$ cat config.mk
export PLATFORM = asap7
export DESIGN_NAME = id_stage
export DESIGN_NICKNAME = d
export VERILOG_FILES = /design/src/rtl/mips_pkg.sv /design/src/rtl/reg_file.sv /design/src/rtl/id_stage.sv
export SDC_FILE = /design/constraint.sdc
export NUM_CORES = 2
export LEC_CHECK = 0
export BUFFER_PORTS_ARGS = -buffer_cell BUFx4_ASAP7_75t_R
export CAP_MARGIN = 0
export CORE_ASPECT_RATIO = 1.5
export CORE_MARGIN = 2
export CORE_UTILIZATION = 56
export CORNER = BC
export DETAILED_ROUTE_END_ITERATION = 12
export GPL_TIMING_DRIVEN = 0
export PLACE_DENSITY = 0.74
export SETUP_SLACK_MARGIN = 50.0
export SYNTH_ARGS = -nofsm -noshare
export SYNTH_HDL_FRONTEND = slang
export SYNTH_SLANG_ARGS = --single-unit
$ cat constraint.sdc
# times in ps, capacitances in fF
create_clock -name clk -period 700 [get_ports clk]
set_clock_uncertainty 5 [all_clocks]
set_input_delay 35 -clock clk [delete_from_list [all_inputs] [get_ports clk]]
set_output_delay 35 -clock clk [all_outputs]
set_load 2 [all_outputs]
$ cat src/rtl/mips_pkg.sv
// Shared decode definitions for the MIPS-subset pipeline: opcodes, functs,
// ALU codes, control bundle and the small decode helpers.
package mips_pkg;

  localparam int NUM_REGS = 32;

  localparam logic [5:0] OP_RTYPE = 6'b000000;
  localparam logic [5:0] OP_ADDI  = 6'b001000;
  localparam logic [5:0] OP_LW    = 6'b100011;
  localparam logic [5:0] OP_SW    = 6'b101011;
  localparam logic [5:0] OP_BEQ   = 6'b000100;

  localparam logic [5:0] FN_ADD = 6'b100000;
  localparam logic [5:0] FN_SUB = 6'b100010;
  localparam logic [5:0] FN_AND = 6'b100100;
  localparam logic [5:0] FN_OR  = 6'b100101;
  localparam logic [5:0] FN_SLT = 6'b101010;

  typedef enum logic [2:0] {
    ALU_ADD = 3'd0,
    ALU_SUB = 3'd1,
    ALU_AND = 3'd2,
    ALU_OR  = 3'd3,
    ALU_SLT = 3'd4
  } alu_op_e;

  typedef struct packed {
    alu_op_e alu_op;
    logic    alu_src;
    logic    reg_write;
    logic    mem_read;
    logic    mem_write;
    logic    mem_to_reg;
    logic    illegal;
  } ctrl_t;

  // ID/EX pipeline bundle; an all-zero value is a bubble.
  typedef struct packed {
    logic [31:0] pc;
    logic [31:0] rs_data;
    logic [31:0] rt_data;
    logic [31:0] imm;
    logic [4:0]  rs;
    logic [4:0]  rt;
    logic [4:0]  dest;
    ctrl_t       ctrl;
  } idex_t;

  localparam ctrl_t CTRL_NONE = '{ALU_ADD, 1'b0, 1'b0, 1'b0, 1'b0, 1'b0, 1'b0};

  // Control fields for one instruction word; the all-zero word is a NOP.
  function automatic ctrl_t decode_ctrl(input logic [31:0] instr);
    ctrl_t c;
    c = CTRL_NONE;
    if (instr == 32'h0000_0000) begin
      c = CTRL_NONE;
    end else begin
      case (instr[31:26])
        OP_RTYPE: begin
          c.reg_write = 1'b1;
          case (instr[5:0])
            FN_ADD:  c.alu_op = ALU_ADD;
            FN_SUB:  c.alu_op = ALU_SUB;
            FN_AND:  c.alu_op = ALU_AND;
            FN_OR:   c.alu_op = ALU_OR;
            FN_SLT:  c.alu_op = ALU_SLT;
            default: begin
              c.reg_write = 1'b0;
              c.illegal   = 1'b1;
            end
          endcase
        end
        OP_ADDI: begin
          c.alu_src   = 1'b1;
          c.reg_write = 1'b1;
        end
        OP_LW: begin
          c.alu_src    = 1'b1;
          c.mem_read   = 1'b1;
          c.mem_to_reg = 1'b1;
          c.reg_write  = 1'b1;
        end
        OP_SW: begin
          c.alu_src   = 1'b1;
          c.mem_write = 1'b1;
        end
        OP_BEQ: begin
          c.alu_op = ALU_SUB;
        end
        default: c.illegal = 1'b1;
      endcase
    end
    return c;
  endfunction

  // Destination register: rd for R-type, rt for ADDI/LW, otherwise none.
  function automatic logic [4:0] dest_sel(input logic [31:0] instr, input logic illegal);
    logic [4:0] d;
    d = 5'd0;
    if (illegal) begin
      d = 5'd0;
    end else begin
      case (instr[31:26])
        OP_RTYPE:      d = instr[15:11];
        OP_ADDI, OP_LW: d = instr[20:16];
        default:       d = 5'd0;
      endcase
    end
    return d;
  endfunction

  // True where rt is read as a source operand (and so can cause a hazard).
  function automatic logic uses_rt(input logic [5:0] opcode);
    logic u;
    case (opcode)
      OP_RTYPE, OP_SW, OP_BEQ: u = 1'b1;
      default:                 u = 1'b0;
    endcase
    return u;
  endfunction

endpackage

$ cat src/rtl/reg_file.sv
// 32x32 register file: two combinational read ports with write-first bypass,
// one write port, $0 hardwired to zero, synchronous clear on reset.
module reg_file
  import mips_pkg::*;
#(
  parameter int N = NUM_REGS
) (
  input  logic        clk,
  input  logic        reset,
  input  logic [4:0]  ra_addr,
  input  logic [4:0]  rb_addr,
  output logic [31:0] ra_data,
  output logic [31:0] rb_data,
  input  logic        we,
  input  logic [4:0]  waddr,
  input  logic [31:0] wdata
);

  logic [31:0] regs_q [N];
  logic [31:0] regs_d [N];

  // Next register contents: apply the write-back, keep $0 at zero.
  always_comb begin
    regs_d = regs_q;
    if (we && (waddr != 5'd0)) begin
      regs_d[waddr] = wdata;
    end else begin
      regs_d[waddr] = regs_q[waddr];
    end
    regs_d[0] = 32'h0000_0000;
  end

  // Register array state.
  always_ff @(posedge clk) begin
    if (reset) begin
      for (int i = 0; i < N; i++) begin
        regs_q[i] <= 32'h0000_0000;
      end
    end else begin
      regs_q <= regs_d;
    end
  end

  // Read ports; a same-cycle write to the addressed register is forwarded.
  always_comb begin
    ra_data = regs_q[ra_addr];
    rb_data = regs_q[rb_addr];
    if (ra_addr == 5'd0) begin
      ra_data = 32'h0000_0000;
    end else if (we && (waddr == ra_addr)) begin
      ra_data = wdata;
    end else begin
      ra_data = regs_q[ra_addr];
    end
    if (rb_addr == 5'd0) begin
      rb_data = 32'h0000_0000;
    end else if (we && (waddr == rb_addr)) begin
      rb_data = wdata;
    end else begin
      rb_data = regs_q[rb_addr];
    end
  end

endmodule

$ cat src/rtl/id_stage.sv
// Decode stage: IF/ID register, decode, register read with bypass,
// load-use stall generation and the registered ID/EX bundle.
module id_stage
  import mips_pkg::*;
#(
  parameter int          NUM_REGS = 32,
  parameter logic [31:0] RESET_PC = 32'h0000_0000
) (
  input  logic        clk,
  input  logic        reset,
  input  logic [31:0] pc_in,
  input  logic [31:0] instruction_in,
  input  logic        flush,
  input  logic        wb_en,
  input  logic [4:0]  wb_addr,
  input  logic [31:0] wb_data,
  output logic        stall,
  output logic [31:0] ex_pc,
  output logic [31:0] ex_rs_data,
  output logic [31:0] ex_rt_data,
  output logic [31:0] ex_imm,
  output logic [4:0]  ex_rs,
  output logic [4:0]  ex_rt,
  output logic [4:0]  ex_dest,
  output logic [2:0]  ex_alu_op,
  output logic        ex_alu_src,
  output logic        ex_reg_write,
  output logic        ex_mem_read,
  output logic        ex_mem_write,
  output logic        ex_mem_to_reg,
  output logic        ex_illegal
);

  logic [31:0] if_pc_q, if_pc_d;
  logic [31:0] if_instr_q, if_instr_d;
  idex_t       idex_q, idex_d;

  logic [4:0]  rs_addr_s, rt_addr_s;
  logic [31:0] rs_data_s, rt_data_s;
  ctrl_t       ctrl_s;
  idex_t       decoded_s;
  logic        stall_s;

  assign rs_addr_s = if_instr_q[25:21];
  assign rt_addr_s = if_instr_q[20:16];

  reg_file #(.N(NUM_REGS)) u_reg_file (
    .clk     (clk),
    .reset   (reset),
    .ra_addr (rs_addr_s),
    .rb_addr (rt_addr_s),
    .ra_data (rs_data_s),
    .rb_data (rt_data_s),
    .we      (wb_en),
    .waddr   (wb_addr),
    .wdata   (wb_data)
  );

  // Decode the IF/ID instruction and detect a load-use hazard against ID/EX.
  always_comb begin
    ctrl_s            = decode_ctrl(if_instr_q);
    decoded_s.pc      = if_pc_q;
    decoded_s.rs_data = rs_data_s;
    decoded_s.rt_data = rt_data_s;
    decoded_s.imm     = {{16{if_instr_q[15]}}, if_instr_q[15:0]};
    decoded_s.rs      = rs_addr_s;
    decoded_s.rt      = rt_addr_s;
    decoded_s.dest    = dest_sel(if_instr_q, ctrl_s.illegal);
    decoded_s.ctrl    = ctrl_s;
    stall_s = ~flush & idex_q.ctrl.mem_read & (idex_q.dest != 5'd0) &
              ((idex_q.dest == rs_addr_s) |
               (uses_rt(if_instr_q[31:26]) & (idex_q.dest == rt_addr_s)));
  end

  // Pipeline register next state: flush beats stall, stall holds IF/ID.
  always_comb begin
    if_pc_d    = if_pc_q;
    if_instr_d = if_instr_q;
    idex_d     = '0;
    if (flush) begin
      if_pc_d    = RESET_PC;
      if_instr_d = 32'h0000_0000;
      idex_d     = '0;
    end else if (stall_s) begin
      if_pc_d    = if_pc_q;
      if_instr_d = if_instr_q;
      idex_d     = '0;
    end else begin
      if_pc_d    = pc_in;
      if_instr_d = instruction_in;
      idex_d     = decoded_s;
    end
  end

  // IF/ID and ID/EX registers.
  always_ff @(posedge clk) begin
    if (reset) begin
      if_pc_q    <= RESET_PC;
      if_instr_q <= 32'h0000_0000;
      idex_q     <= '0;
    end else begin
      if_pc_q    <= if_pc_d;
      if_instr_q <= if_instr_d;
      idex_q     <= idex_d;
    end
  end

  assign stall         = stall_s;
  assign ex_pc         = idex_q.pc;
  assign ex_rs_data    = idex_q.rs_data;
  assign ex_rt_data    = idex_q.rt_data;
  assign ex_imm        = idex_q.imm;
  assign ex_rs         = idex_q.rs;
  assign ex_rt         = idex_q.rt;
  assign ex_dest       = idex_q.dest;
  assign ex_alu_op     = idex_q.ctrl.alu_op;
  assign ex_alu_src    = idex_q.ctrl.alu_src;
  assign ex_reg_write  = idex_q.ctrl.reg_write;
  assign ex_mem_read   = idex_q.ctrl.mem_read;
  assign ex_mem_write  = idex_q.ctrl.mem_write;
  assign ex_mem_to_reg = idex_q.ctrl.mem_to_reg;
  assign ex_illegal    = idex_q.ctrl.illegal;

endmodule

# Yosys cells after proc, flatten, opt, wreduce, memory -nomap -nowiden
# Index checks and enable logic that the tools add are counted.
# W data, S select, Z words.
totals:
  ff_bits: 1191
  latch_bits: 0
  ramBits: 0
  rom_bits: 0
  input_bits: 105
  output_inout_bits: 153
  elab_cells: 121
  mem_count: 0
classes:
  n_addsub: 0
  multipliers: 0
  div_mod_pow: 0
  n_lt_le_gt_ge: 4
  eq_ne: 13
  shifts: 0
  muxes: 28
  bitwise: 9
  n_reduce_logical: 21
ops:
  columns: ["cell", "n"]
  rows:
  - ["$bwmux W1024", 2]
  - ["$mux W992", 1]
  - ["$bmux W32 S5", 3]
  - ["$mux W32", 9]
  - ["$demux W32 S5", 1]
  - ["$eq A6 B6 Y1 const B", 7]
  - ["$logic_not A32 Y1", 1]
  - ["$eq A5 B5 Y1", 4]
  - ["$reduce_or A4 Y1", 5]
  - ["$ge A6 B6 Y1 const B", 3]
  - ["$not A5 Y6", 3]
  - ["$pmux W3 S4", 1]
  - ["$logic_not A5 Y1", 2]
  - ["$pmux W5 S2", 1]
  - ["$reduce_bool A5 Y1", 2]
  - ["$reduce_or A3 Y1", 3]
  - ["$mux W1", 7]
  - ["$eq A6 B3 Y1 const B", 1]
  - ["$eq A6 B4 Y1 const B", 1]
  - ["$logic_not A6 Y1", 1]
  - ["$lt A6 B1 Y1 const B", 1]
  - ["$pmux W3 S2", 1]
  - ["$reduce_or A5 Y1", 1]
  - ["$and A1 B1 Y1", 4]
  - ["other kinds (5)", 10]

# Logic depth before layout (Yosys ltp)
logic_depth:
  word_depth: 7
  mapped_depth: 12
  depth_no_buf: 7

# Cells and area by module
# A second synthesis with hierarchy kept.
hier_totals:
  hier_cells: 10284
  hier_area_um2: 1177.729
by_module_without_submodules:
  columns: ["mod", "instances", "cells_each", "area_each_um2", "seq_area_each_um2"]
  rows:
  - ["reg_file", 1, 9501, 1071.149, 289.267]
  - ["id_stage", 1, 783, 106.580, 58.028]

# Worst setup path after synthesis
# OpenSTA, ideal clock, no wires.
synth_path:
  kind: "reg-to-reg"
  startpoint: "register if_instr_q[16]"
  endpoint: "register idex_q (netlist bit ex_rt_data[8])"
  setup_ps: 10.1
  t_arrival_ps: 258.2
  required_time_ps: 684.9
  slack_ps: 426.7
  path_stages_with_launch: 11
  n_path_buf: 4
  synth_period_minus_slack_ps: 273.3
  path_cell_list: "DFFHQNx1 > BUFx2 > BUFx2 > BUFx2 > BUFx2 > NAND2x1 > OA211x2 > OR4x1 > NAND2x1 > AOI22x1 > OA211x2"
synth_between:
  elab_chain_len: 5
  word_cells_on_any_way: 13
  cone_classes: "2 x eq/ne; 4 x mux; 4 x bitwise; 3 x reduce/logical"
synth_lines:
  columns: ["element", "line", "source"]
  rows:
  - ["from (decl)", "id_stage.sv:35", "logic [31:0] if_instr_q, if_instr_d;"]
  - ["from (signal assigned)", "id_stage.sv:103", "if_instr_q <= if_instr_d;"]
  - ["$not A5 Y6 / $eq A5 B5 Y1 (equally long branches)", null, null]
  - ["$bmux W32 S5 / $and A1 B1 Y1 (equally long branches)", null, null]
  - ["$mux W32 (not written as such) / $or A1 B1 Y1 (equally long branches)", "reg_file.sv:60, id_stage.sv:71", null]
  - ["$mux W32 (not written as such) / $and A1 B1 Y1 (equally long branches)", "reg_file.sv:60, id_stage.sv:70", null]
  - ["$mux W32 / $reduce_or A4 Y1 (equally long branches)", null, null]
  - ["to (signal assigned)", "id_stage.sv:104", "idex_q <= idex_d;"]
  - ["to (decl)", "id_stage.sv:36", "idex_t idex_q, idex_d;"]
# Several ways; a longest one is shown, not always the timed one. The select of a mux whose other input is x is not followed.
# A chain may end at the register's enable or synchronous reset.

# Final worst setup path
layout_path:
  startpoint: "register if_instr_q[16]"
  endpoint: "register idex_q (netlist bit ex_rt_data[4])"
# Same word-level chain as after synthesis.

==> impl_metrics.py <==
metrics = {
    "cts": {
        "cts.sinks": 1191,
        "clk_latency_ps": 93,
        "cts_tree": "done",
        "clkSlewWorstSetupHoldPaths_ps": 20,
        "root_buffer": "BUFx16f",
        "numCtsBuffers": 57,
        "postCtsSetupRepairBufs": 0,
        "htreeDepth": 2,
        "cts-resized-gates": 0,
        "cts_buffer_depth": 3,
    },
    "die": {
        "die-area_mm2": 0.00243,
        "die_h_um": 59.3,
        "coreArea_mm2": 0.00203,
        "pin_count": 258,
        "die_w_um": 40.9,
        "std_cell_rows": 204,
        "initial_core_util": 0.564,
    },
    "drt": {
        "drtIter0Drc": 7966,
        "first_pass_iters": 9,
        "totalWireLength_um": 85100,
        "drc_errors": 0,
        "routed-via-count": 142000,
        "wl_per_cell_um": 7.63,
        "vias_per_cell": 12.7,
        "antenna_left": 0,
    },
    "run": {
        "drv_cap": 0,
    },
    "timing": {
        "period_needed_ps": 449,
        "max_freq_ghz": 2.23,
        "rsz0062_at_grt": "false",
        "fin_setup_tns_ps": 0,
        "fin_ws_ps": 251,
        "finalSetupViolCount": 0,
        "max_slew_margin": 0.551,
        "worst_pin_slew_ps": 144,
        "finalCritPeriodShare": 0.641,
        "finalHoldViolations": 0,
        "timing_max_transition_violations_final": 0,
    },
    "placed_design": {
        "gp_congestion": 0.979,
        "placedInstanceArea_mm2": 0.00118,
        "dp_hpwl_um": 62700,
        "placed_cells": 10700,
        "port-buffer-count": 254,
        "post-place-ws_ps": 271,
    },
    "setup_path": {
        "cp.required_ps": 773,
        "start_kind": "flip-flop",
        "reg2reg_depth": 10,
        "critPathMostFrequentCell": "BUFx2",
        "critPathKind": "flip-flop to flip-flop",
        "critical_path_arrival_ps": 522,
        "slowest_stage": "BUFx2",
        "worstPathCellList": "BUFx2 > BUFx2 > BUFx2 > BUFx2 > BUFx2 > AO21x1 > AOI211x1 > AOI22x1 > OA211x2 > BUFx2",
        "critPathMaxFanout": 10,
        "endpoint_kind": "flip-flop",
        "cpPeakStageDelay_ps": 54,
    },
    "yosys": {
        "async_flop_share": 0,
        "netlist_area_mm2": 0.00114,
        "ys_warn_count": 1,
        "synth_nets": 9993,
        "ys_ff_latch": 1191,
        "ys_seq_area_frac": 0.304,
        "syn_avg_cell_area_um2": 0.116,
        "syn_inst": 9888,
        "dominantRegCellSynth": "DFFHQNx1",
        "ys_types": 39,
    },
    "cells_and_area": {
        "regArea_um2": 347,
        "finalInstanceArea_mm2": 0.00124,
        "top_register": "u_reg_file.regs_q",
        "syn_to_final_growth_pct": 8.87,
        "stdcell_count": 11200,
        "largest_reg_flops": 992,
        "final_common_cell": "BUFx2",
        "drive_gt1_frac": 0.439,
        "layout_common_cells": "BUFx2 (1463), OA211x2 (1316), NAND2x1 (1304), DFFHQNx1 (1191), AO32x1 (854)",
        "fillers": 11100,
        "diodes": 0,
        "final_util": 0.614,
        "nNetsFinal": 10700,
        "multi_input_area_um2": 676,
    },
    "global_routing": {
        "grt.busiest_layer": "M3",
        "use_m4": 0.326,
        "grt_util_m3": 0.592,
        "overflow": 0,
        "grt_pass1_wl_um": 101000,
        "m2_usage": 0.510,
        "gr-usage-all-layers": 0.391,
        "grt_start_max_net_pins": 29,
        "grt_pass1_vias": 106000,
    },
    "status": {
        "status": "complete, no violations",
    },
    "pwr": {
        "vdd_ir_drop_max_mv": 5.66,
        "p_leak_nw": 898,
        "p_per_area_mw_per_mm2": 5180,
    },
    "hold_path": {
        "min_path_type": "input port to flip-flop",
        "whs_path_depth": 5,
    },
}
## worst max-delay path, delay by kind of cell, from the launching register on
| family | cells | cell delay, ps |
|---|---|---|
| buf+inv | 6 | 240 |
| compound gates | 4 | 108 |
| flops | 1 | 50 |
## stage by stage
step,hold slack [ps],power (mW)
finish,7.86,6.45
global route,6.08,6.31
CTS,0.197,6.19
detailed placement,33.2,3.99
global placement,32.9,3.98
floorplan,32.5,3.52
## kinds of logic after synthesis
kind of cell	synth area share
compound gates	0.340
xor+xnor	0.00238
buf+inv	0.105
flops	0.304
simple gates	0.249
## final timing paths
check,from,to,slack (ps)
setup / recovery,if_instr_q[16],ex_rt_data[4],251
hold / removal,wb_data[12],ex_rt_data[12],8
setup reg to reg,if_instr_q[16],ex_rt_data[4],251
hold reg to reg,if_pc_q[2],ex_pc[2],29
## where the power goes
part           switching, mW  leakage (nW)  internal [mW]
clock                   1.09          31.6           1.26
combinational          0.990           670          0.458
sequential            0.0433           196           2.61
## synth_stat cells, types with 12 or more instances
cell type,number,share of area
OAI22x1,53,0.0068
OR2x2,82,0.0063
INVx1,837,0.032
AOI21x1,18,0.0018
AO32x1,854,0.087
AO222x2,13,0.0020
OAI21x1,24,0.0024
OA33x2,21,0.0027
DFFHQNx1,1191,0.30
OR5x1,30,0.0031
AND5x1,19,0.0019
OR3x1,168,0.013
OA21x2,492,0.044
OA211x2,1316,0.13
XNOR2x2,12,0.0017
NAND2x1,1304,0.10
BUFx3,52,0.0040
BUFx2,1064,0.068
AO221x1,34,0.0043
NOR2x1,609,0.047
AND2x2,842,0.064
AND3x1,70,0.0054
AO21x1,626,0.048
OR4x1,77,0.0069
AND4x1,12,0.0011
AOI211x1,24,0.0037
## final cells by class
cell class                 count  area share
multi-input combinational   6732       0.543
sequential                  1191       0.279
buffer                      1126      0.0671
timing repair buffer         646      0.0438
inverter                     839      0.0295
clock buffer                  78      0.0228
tap                          511      0.0120
clock inverter                29     0.00296
## repair_timing
action / CTS / global route
hold buffers: 392 / 0
endpoints found under the setup margin: 0 / 0
hold endpoints to repair: 178 / 0
## routing by layer
metal	vias to the layer above	routed length [um]
M7	-	4100
M6	1666	4780
M5	4004	16400
M4	11700	17700
M3	23700	28500
M2	64500	13700
M1	36500	-
Note: power is estimated with default switching activity, not from simulation.
